==> config.mk <==
export PLATFORM = asap7
export DESIGN_NAME = gfx_frame_regs
export DESIGN_NICKNAME = d
export VERILOG_FILES = /design/src/rtl/gfx_pkg.sv /design/src/rtl/gfx_shadow_reg.sv /design/src/rtl/gfx_frame_regs.sv
export SDC_FILE = /design/constraint.sdc
export NUM_CORES = 1
export LEC_CHECK = 0
export BUFFER_PORTS_ARGS = -buffer_cell BUFx4_ASAP7_75t_R
export CORE_MARGIN = 1.5
export CORE_UTILIZATION = 60
export CORNER = TC
export CTS_BUF_LIST = BUFx8_ASAP7_75t_R
export DETAILED_ROUTE_END_ITERATION = 7
export GPL_TIMING_DRIVEN = 0
export PLACE_DENSITY = 0.8
export SLEW_MARGIN = 5
export SYNTH_ARGS = -nofsm -noshare
export SYNTH_HDL_FRONTEND = slang
export SYNTH_SLANG_ARGS = --single-unit
==> constraint.sdc <==
# times in ps, capacitances in fF
create_clock -name clk -period 350 [get_ports clk]
set_input_delay 70 -clock clk [delete_from_list [all_inputs] [get_ports clk]]
set_output_delay 70 -clock clk [all_outputs]
set_load 10 [all_outputs]
==> src/rtl/gfx_pkg.sv <==
`default_nettype none
// ============================================================================
// Package     : gfx_pkg
// Description : Shared constants and types for the graphics frame register
//               bank: register address map, object register count, commit
//               FSM state encoding and the default chip-select value.
// Revision    : 1.0  initial release
// ============================================================================
package gfx_pkg;

    // Default bus chip-select value that addresses the frame register bank
    localparam logic [3:0] GFX_CS_DEFAULT   = 4'd2;

    // Number of object parameter registers (shadow/live pairs)
    localparam int         NUM_OBJ_REGS     = 10;

    // Register address map
    localparam logic [3:0] ADDR_PADDLE_1_X  = 4'd0;
    localparam logic [3:0] ADDR_PADDLE_1_Y  = 4'd1;
    localparam logic [3:0] ADDR_PADDLE_2_X  = 4'd2;
    localparam logic [3:0] ADDR_PADDLE_2_Y  = 4'd3;
    localparam logic [3:0] ADDR_BALL_X      = 4'd4;
    localparam logic [3:0] ADDR_BALL_Y      = 4'd5;
    localparam logic [3:0] ADDR_BALL_Z      = 4'd6;
    localparam logic [3:0] ADDR_P1_SCORE    = 4'd7;
    localparam logic [3:0] ADDR_P2_SCORE    = 4'd8;
    localparam logic [3:0] ADDR_GAME_STATE  = 4'd9;
    localparam logic [3:0] ADDR_COMMIT      = 4'd15;

    // Commit controller states
    typedef enum logic [0:0] {
        ST_IDLE  = 1'b0,
        ST_ARMED = 1'b1
    } gfx_state_e;

endpackage : gfx_pkg
`default_nettype wire

==> src/rtl/gfx_shadow_reg.sv <==
`default_nettype none
// ============================================================================
// Module      : gfx_shadow_reg
// Description : One shadow/live register pair. CPU writes land in the shadow
//               register; a commit enable copies the shadow value (as it
//               stood before the edge) into the live register.
// Revision    : 1.0  initial release
//
// Ports:
//   clk          in   system clock
//   rst          in   synchronous active-high reset, clears both registers
//   wr_en_i      in   load wr_data_i into the shadow register
//   wr_data_i    in   shadow write data
//   commit_en_i  in   copy shadow register into live register
//   live_o       out  live register value
// ============================================================================
module gfx_shadow_reg #(
    parameter int DATA_W = 16
) (
    input  logic              clk,
    input  logic              rst,
    input  logic              wr_en_i,
    input  logic [DATA_W-1:0] wr_data_i,
    input  logic              commit_en_i,
    output logic [DATA_W-1:0] live_o
);

    logic [DATA_W-1:0] r_shadow_q;
    logic [DATA_W-1:0] r_live_q;

    // Both registers update on the same edge: the live copy takes the old
    // shadow value, so a write coinciding with a commit waits for the next one.
    always_ff @(posedge clk) begin
        if (rst) begin
            r_shadow_q <= '0;
            r_live_q   <= '0;
        end else begin
            if (wr_en_i) begin
                r_shadow_q <= wr_data_i;
            end
            if (commit_en_i) begin
                r_live_q <= r_shadow_q;
            end
        end
    end

    assign live_o = r_live_q;

endmodule : gfx_shadow_reg
`default_nettype wire

==> src/rtl/gfx_frame_regs.sv <==
`default_nettype none
// ============================================================================
// Module      : gfx_frame_regs
// Description : Bus-side register bank with frame-synchronous commit. CPU
//               writes update shadow registers; a COMMIT write arms a
//               transfer of all shadow values to the live registers at the
//               next end-of-frame strobe, so renderers never see a mix of
//               old and new object state.
// Revision    : 1.0  initial release
//
// Ports:
//   clk             in   system clock
//   rst             in   synchronous active-high reset
//   chipselect      in   bus select, write when equal to GFX_CS
//   databus         in   write data
//   data_address    in   register index (0-9 objects, 15 commit)
//   frame_done      in   one-cycle end-of-frame pulse
//   paddle_*/ball_*/player_*_score/game_state  out  live object registers
//   commit_pending  out  commit armed
//   commit_pulse    out  one-cycle pulse after a commit edge
//   frame_count     out  wrapping count of frames since reset
// ============================================================================
module gfx_frame_regs
    import gfx_pkg::*;
#(
    parameter logic [3:0] GFX_CS = GFX_CS_DEFAULT,
    parameter int         DATA_W = 16
) (
    input  logic              clk,
    input  logic              rst,
    input  logic [3:0]        chipselect,
    input  logic [DATA_W-1:0] databus,
    input  logic [3:0]        data_address,
    input  logic              frame_done,
    output logic [DATA_W-1:0] paddle_1_x,
    output logic [DATA_W-1:0] paddle_1_y,
    output logic [DATA_W-1:0] paddle_2_x,
    output logic [DATA_W-1:0] paddle_2_y,
    output logic [DATA_W-1:0] ball_x,
    output logic [DATA_W-1:0] ball_y,
    output logic [DATA_W-1:0] ball_z,
    output logic [DATA_W-1:0] player_1_score,
    output logic [DATA_W-1:0] player_2_score,
    output logic [DATA_W-1:0] game_state,
    output logic              commit_pending,
    output logic              commit_pulse,
    output logic [DATA_W-1:0] frame_count
);

    // ------------------------------------------------------------------
    // Address decode
    // ------------------------------------------------------------------
    logic w_bus_wr;
    logic w_commit_wr;
    logic w_commit_en;

    assign w_bus_wr    = (chipselect == GFX_CS);
    assign w_commit_wr = w_bus_wr && (data_address == ADDR_COMMIT);

    // ------------------------------------------------------------------
    // Commit FSM
    // ------------------------------------------------------------------
    gfx_state_e r_state_q;
    gfx_state_e w_state_d;
    logic       r_commit_pending_q;
    logic       r_commit_pulse_q;

    // The transfer happens only when already armed; a COMMIT arriving with
    // frame_done in IDLE just arms for the following frame.
    assign w_commit_en = (r_state_q == ST_ARMED) && frame_done;

    always_comb begin
        w_state_d = r_state_q;
        case (r_state_q)
            ST_IDLE: begin
                if (w_commit_wr) begin
                    w_state_d = ST_ARMED;
                end
            end
            ST_ARMED: begin
                // A COMMIT in the commit cycle re-arms for the next frame
                if (frame_done && !w_commit_wr) begin
                    w_state_d = ST_IDLE;
                end
            end
            default: w_state_d = ST_IDLE;
        endcase
    end

    always_ff @(posedge clk) begin
        if (rst) begin
            r_state_q          <= ST_IDLE;
            r_commit_pending_q <= 1'b0;
            r_commit_pulse_q   <= 1'b0;
        end else begin
            r_state_q          <= w_state_d;
            r_commit_pending_q <= (w_state_d == ST_ARMED);
            r_commit_pulse_q   <= w_commit_en;
        end
    end

    assign commit_pending = r_commit_pending_q;
    assign commit_pulse   = r_commit_pulse_q;

    // ------------------------------------------------------------------
    // Frame counter
    // ------------------------------------------------------------------
    logic [DATA_W-1:0] r_frame_count_q;

    always_ff @(posedge clk) begin
        if (rst) begin
            r_frame_count_q <= '0;
        end else if (frame_done) begin
            r_frame_count_q <= r_frame_count_q + {{(DATA_W-1){1'b0}}, 1'b1};
        end
    end

    assign frame_count = r_frame_count_q;

    // ------------------------------------------------------------------
    // Object shadow/live register pairs, indexed by bus address
    // ------------------------------------------------------------------
    logic [DATA_W-1:0] w_live [NUM_OBJ_REGS];

    for (genvar gi = 0; gi < NUM_OBJ_REGS; gi++) begin : g_obj_regs
        logic w_wr_en;
        assign w_wr_en = w_bus_wr && (data_address == 4'(gi));

        gfx_shadow_reg #(
            .DATA_W (DATA_W)
        ) u_reg (
            .clk         (clk),
            .rst         (rst),
            .wr_en_i     (w_wr_en),
            .wr_data_i   (databus),
            .commit_en_i (w_commit_en),
            .live_o      (w_live[gi])
        );
    end

    assign paddle_1_x     = w_live[ADDR_PADDLE_1_X];
    assign paddle_1_y     = w_live[ADDR_PADDLE_1_Y];
    assign paddle_2_x     = w_live[ADDR_PADDLE_2_X];
    assign paddle_2_y     = w_live[ADDR_PADDLE_2_Y];
    assign ball_x         = w_live[ADDR_BALL_X];
    assign ball_y         = w_live[ADDR_BALL_Y];
    assign ball_z         = w_live[ADDR_BALL_Z];
    assign player_1_score = w_live[ADDR_P1_SCORE];
    assign player_2_score = w_live[ADDR_P2_SCORE];
    assign game_state     = w_live[ADDR_GAME_STATE];

endmodule : gfx_frame_regs
`default_nettype wire

==> results of run 1 <==
-- metal layers --
metal | routed length (microns) | up-vias | track usage
M1 | - | 5590 | -
M2 | 1760 | 7906 | 0.292
M3 | 2210 | 1124 | 0.239
M4 | 606 | 163 | 0.0379
M5 | 173 | 0 | 0.0309
M6 | 0 | 0 | 0
M7 | 0 | - | 0
-- power breakdown --
part | internal (W) | leakage (nW) | switching, W
clock | 0.000474 | 12.1 | 0.000396
combinational | 0.0000270 | 172 | 0.0000659
sequential | 0.00115 | 73.9 | 0.00000228
total | 0.00165 | 258 | 0.000464
-- synth_stat cells, drive strengths merged (7+ instances only) --
cell,number,share of area
OR5,7,0.0041
OA211,320,0.19
AND3,7,0.0031
OR3,125,0.055
NAND2,68,0.030
DFFHQN,338,0.50
INV,313,0.069
OAI21,7,0.0041
AO21,148,0.065
OR4,8,0.0041
BUF,147,0.060
NOR2,8,0.0041
AND2,9,0.0040
-- cells by family (layout without fill, tap and decap cells) --
kind of cell              Yosys count  after routing
and+or+nand+nor                   242            242
AOI/OAI and AO/OA                 483            483
buffers and inverters             460            715
xor gates and xnor gates            5              5
DFF                               338            338
-- per-stage QoR --
stage	worst slack (ps)	power [W]	utilization	area, sq um
floorplan	68.8	0.00126	-	199
global placement	27.3	0.00128	0.686	222
detailed placement	26.0	0.00128	0.686	222
CTS	24.3	0.00212	0.715	231
global route	15.9	0.00215	0.715	231
finish	25.1	0.00212	0.715	231
-- how the worst min path moves through the flow --
stage,start,to,slack (ps),cells past startpoint
global route,rst,frame_count[11]$_SDFFE_PP0P_,6,2
CTS,rst,frame_count[11]$_SDFFE_PP0P_,6,2
detailed placement,frame_count[12]$_SDFFE_PP0P_,frame_count[12]$_SDFFE_PP0P_,62,1
global placement,frame_count[12]$_SDFFE_PP0P_,frame_count[12]$_SDFFE_PP0P_,61,1
floorplan,frame_count[12]$_SDFFE_PP0P_,frame_count[12]$_SDFFE_PP0P_,58,1
finish,rst,frame_count[11]$_SDFFE_PP0P_,9,2
-- worst max-delay path, cell delays in order, from the launching register on --
cell	delay (ps)
DFFHQNx1	54
INVx1	24
BUFx3	44
BUFx4	48
-- final cells by class --
cell class	count	area [sq um]	area share
clock buffer	48	8.40	0.0363
sequential	338	98.6	0.426
tap	132	3.85	0.0166
multi-input combinational	730	74.7	0.323
timing repair buffer	188	19.2	0.0829
buffer	146	11.9	0.0513
clock inverter	20	0.962	0.00416
inverter	313	13.7	0.0592
-- flip-flops by register name, indices dropped and copies added (netlist names) --
| name | cells |
|---|---|
| g_obj_regs.u_reg.live_o | 160 |
| g_obj_regs.u_reg.r_shadow_q | 160 |
| frame_count | 16 |
| commit_pending | 1 |
| commit_pulse | 1 |
-- repair_timing --
item / 4_1_cts / 5_1_grt
setup endpoints to repair: 1 / 0
gates resized for setup: 1 / 0
setup buffers: 1 / 0
==> impl_metrics.json, run 1 <==
{
  "status": "completed",
  "hold_viol_final": 0,
  "num_rows": 66,
  "max_clock_freq_ghz": 3.08,
  "syn_nets": 1555,
  "rr_startpoint": "frame_count[5]$_SDFFE_PP0P_",
  "hold_class": "in2reg",
  "gp_congestion": 0.563,
  "critPathArrivalTime_ps": 255,
  "rsz0062_at_grt": "false",
  "drv_cap": 0,
  "io_pins": 205,
  "grtUsageTotal": 0.123,
  "drt_iter0_drc": 461,
  "stdcell_count": 1915,
  "relSlewSlack": 0.715,
  "die_h_microns": 21.2,
  "timing.reg2reg.setup_slack_ps": 72,
  "antenna_left": 0,
  "clockBufferDepth": 3,
  "clkTransAtPathRegs_ps": 15,
  "r2r_end": "frame_count[10]$_SDFFE_PP0P_",
  "endpoint": "commit_pending",
  "finalNetCount": 1783,
  "synth_seq_cells": 338,
  "syn_area_sq_um": 199,
  "final_common_cell": "DFFHQNx1",
  "synth_ff_type": "DFFHQNx1",
  "period_share": 0.928,
  "grt_pass1_vias": 13000,
  "powerDensity_nw_per_um2": 9160,
  "die-area_sq_um": 450,
  "dp.cells": 1847,
  "holdWs_ps": 9.42,
  "period_minus_slack_ps": 325,
  "fillers": 1703,
  "via_per_inst": 7.72,
  "synth.distinct_cells": 26,
  "overflow": 0,
  "die_w_microns": 21.2,
  "routed_wl_microns": 4760,
  "yosysWarnings": 1,
  "synth_fa_ha_area_frac": 0,
  "clkLatencyLatePin_ps": 82,
  "htree_num_levels": 2,
  "drv_slew": 0,
  "drc_errors": 0,
  "cts.sinks": 338,
  "yosysSeqAreaShare": 0.495,
  "start_util": 0.615,
  "postCtsHoldBufs": 0,
  "startpoint_type": "flop",
  "area_delta_synth_final_pct": 16.3,
  "synthSimpleGateAreaFrac": 0.110,
  "finalSetupTns_ps": 0,
  "critPathLaunch": "commit_pending$_SDFF_PP0_",
  "io_buffers": 187,
  "finalSetupViolCount": 0,
  "vias": 14800,
  "cts_buffers": 39,
  "cp_max_fo": 19,
  "synth_comb_area_leader": "compound AO/OA/AOI/OAI gates",
  "p_leak_nw": 258,
  "tritoncts": "done",
  "avgSynthCellArea_sq_um": 0.130,
  "mostFrequentLayoutCells": "DFFHQNx1 (338), INVx1 (328), OA211x2 (320)",
  "worstSetupEndpointType": "output pin",
  "dp_hpwl_microns": 3370,
  "synth_compound_area_frac": 0.262,
  "required_ps": 280,
  "fin_skew_ps": 5.37,
  "diodes": 0,
  "synthArstFlopShare": 0,
  "root_buffer": "BUFx8",
  "worst-r2r-cell-count": 5,
  "grt_pass1_wl_microns": 7140,
  "tightest_slew_ps": 91.1,
  "grt_max_degree": 20,
  "dr.pass1.iters": 4,
  "peakVddDrop_mv": 2.93,
  "syn_inst": 1528,
  "post_drt_wl_per_cell_microns": 2.48,
  "drive_gt1_frac": 0.410,
  "synth-xor-area-share": 0.00403,
  "critPathKind": "reg2out",
  "core_area_sq_um": 323
}
Power figures use the tool's default switching activity.
==> inputs of run 2 (changes only) <==
--- a/config.mk
+++ b/config.mk
@@ -6,7 +6,7 @@
 export NUM_CORES = 1
 export LEC_CHECK = 0
 export BUFFER_PORTS_ARGS = -buffer_cell BUFx4_ASAP7_75t_R
-export CORE_MARGIN = 1.5
+export CORE_MARGIN = 1
 export CORE_UTILIZATION = 60
 export CORNER = TC
 export CTS_BUF_LIST = BUFx8_ASAP7_75t_R
==> run 2 against run 1 <==
  * Sequential power barely moved
  * Utilization shrank 1.1 points
  * Via count shrank 0.95%
  * Global-route usage grew 0.96 points
  * Critical endpoint unchanged
  * Cell area about the same
  * Hold slack worse by 1.9 ps
  * Combinational power is essentially flat
  * Highest routed layer unchanged
  * Critical path depth unchanged
==> impl_metrics.json, run 2 (same netlist as run 1, synthesis figures left out) <==
{
  "status": "completed",
  "antenna_left": 0,
  "pwr-share-seq": 0.551,
  "cts.sinks": 338,
  "hp-start": "rst",
  "crit_slowest_cell": "DFFHQNx1",
  "diodes": 0,
  "p_sw_frac": 0.223,
  "overflow": 0,
  "dpl_cell_area_sq_um": 222,
  "worst-r2r-cell-count": 5,
  "critPathTopFamily": "buffers and inverters",
  "area_delta_synth_final_pct": 16.2,
  "hold_viol_final": 0,
  "mostFrequentLayoutCells": "DFFHQNx1 (338), INVx1 (336), OA211x2 (320)",
  "drt_iter0_drc": 454,
  "critPathKind": "reg2out",
  "num_rows": 67,
  "p_comb_frac": 0.044,
  "dp_worst_setup_slack_ps": 31.9,
  "grt_pass1_vias": 13100,
  "period_minus_slack_ps": 342,
  "pwr-share-clk": 0.405,
  "start_util": 0.606,
  "io_buffers": 187,
  "clkLatencyLatePin_ps": 82,
  "worstSetupEndpointType": "output pin",
  "drv_cap": 0,
  "grt_pass1_wl_microns": 6940,
  "path_depth": 3,
  "drv_slew": 0,
  "io_pins": 205,
  "drc_errors": 0,
  "root_buffer": "BUFx8",
  "timing.reg2reg.setup_slack_ps": 62,
  "die_w_microns": 20.2,
  "via_per_inst": 7.63,
  "internal_power_w": 0.00163,
  "switching_power_w": 0.000468,
  "htree_num_levels": 2,
  "path_buf_inv": 3,
  "required_ps": 280,
  "gp_congestion": 0.567,
  "core_area_sq_um": 328,
  "die_h_microns": 20.2,
  "period_share": 0.977,
  "r2r_end": "g_obj_regs[5].u_reg.live_o[3]$_SDFFE_PP0P_",
  "p_leak_nw": 258,
  "clkTransAtPathRegs_ps": 15,
  "finalSetupTns_ps": 0,
  "post_drt_wl_per_cell_microns": 2.39,
  "startpoint_type": "flop",
  "max_stage_delay_ps": 70,
  "path_cells": "INVx1 -> BUFx4f -> BUFx4",
  "peakVddDrop_mv": 2.99,
  "grtUsageTotal": 0.132,
  "dr.pass1.iters": 4,
  "dp_hpwl_microns": 3210,
  "hold_path_depth": 2,
  "die-area_sq_um": 408,
  "rr_startpoint": "commit_pending$_SDFF_PP0_",
  "cts_buffers": 40,
  "grt_max_degree": 20,
  "hold_path_end": "frame_count[15]$_SDFFE_PP0P_",
  "tightest_slew_ps": 88.7,
  "powerDensity_nw_per_um2": 9080,
  "tritoncts": "done",
  "cp_max_fo": 19,
  "rsz0062_at_grt": "false",
  "finalWorstSetupSlack_ps": 8.10,
  "fin_area_sq_um": 231,
  "relSlewSlack": 0.723,
  "hold_class": "in2reg",
  "critPathArrivalTime_ps": 272,
  "max_clock_freq_ghz": 2.92,
  "finalNetCount": 1783,
  "final_common_cell": "DFFHQNx1",
  "fin_skew_ps": 4.31,
  "finalSetupViolCount": 0,
  "routed_wl_microns": 4590,
  "drive_gt1_frac": 0.406,
  "clockBufferDepth": 3,
  "vias": 14600
}
-- run 2: changes by cell type in the layout (fill, tap and decap cells not counted), sizes merged --
| cell | previous run | this run |
|---|---|---|
| INV | 333 | 340 |
| BUF | 382 | 378 |
-- run 2: repair_timing --
action                     in CTS  in global routing
cloned                          0                  0
setup endpoints to repair       1                  1
hold buffers                    0                  0
setup buffers                   0                  0
resized for setup               1                  1
-- run 2: metrics by stage --
stage	hold slack [ps]	std cells	total power, W	utilization
after floorplan	58.5	1528	0.00126	-
after global placement	63.2	1849	0.00128	0.676
after detailed placement	61.5	1849	0.00128	0.676
after CTS	5.41	1920	0.00210	0.704
after global routing	6.31	1920	0.00214	0.704
final	7.56	1920	0.00210	0.704
-- run 2: power groups by stage --
stage          clock network [W]  registers (W)   logic, W
3_5_place_dp                   0        0.00119  0.0000908
5_1_grt                 0.000886        0.00115  0.0000954
3_3_place_gp                   0        0.00119  0.0000900
4_1_cts                 0.000848        0.00116  0.0000910
6_report                0.000849        0.00116  0.0000928
2_1_floorplan                  0        0.00119  0.0000644
-- run 2: cell type report --
type                    instances  area [sq um]
inverters                     313          13.7
repair buffers                187          19.1
clock buffers                  45          7.87
plain buffers                 146          11.9
multi-input cells             730          74.7
well taps                     134          3.91
flip-flops and latches        338          98.6
clock inverters                27          1.30
fillers                      1721          97.2
-- run 2: worst max-delay path by stage --
stage                              start                                              end  slack (ps)
3_3_place_gp               chipselect[2]   g_obj_regs[9].u_reg.r_shadow_q[7]$_SDFFE_PP0P_          32
5_1_grt        commit_pending$_SDFF_PP0_                                   commit_pending           2
2_1_floorplan            data_address[0]  g_obj_regs[0].u_reg.r_shadow_q[10]$_SDFFE_PP0P_          69
3_5_place_dp               chipselect[2]  g_obj_regs[9].u_reg.r_shadow_q[13]$_SDFFE_PP0P_          32
6_report       commit_pending$_SDFF_PP0_                                   commit_pending           8
4_1_cts        commit_pending$_SDFF_PP0_                                   commit_pending           2
-- run 2: metal layers --
layer  GRT usage  up-vias  wire length, microns
M1             -     5593                     -
M2         0.317     7765                  1700
M3         0.258     1107                  2150
M4        0.0430      178                   582
M5        0.0292        0                   157
M6             0        0                     0
M7             0        -                     0
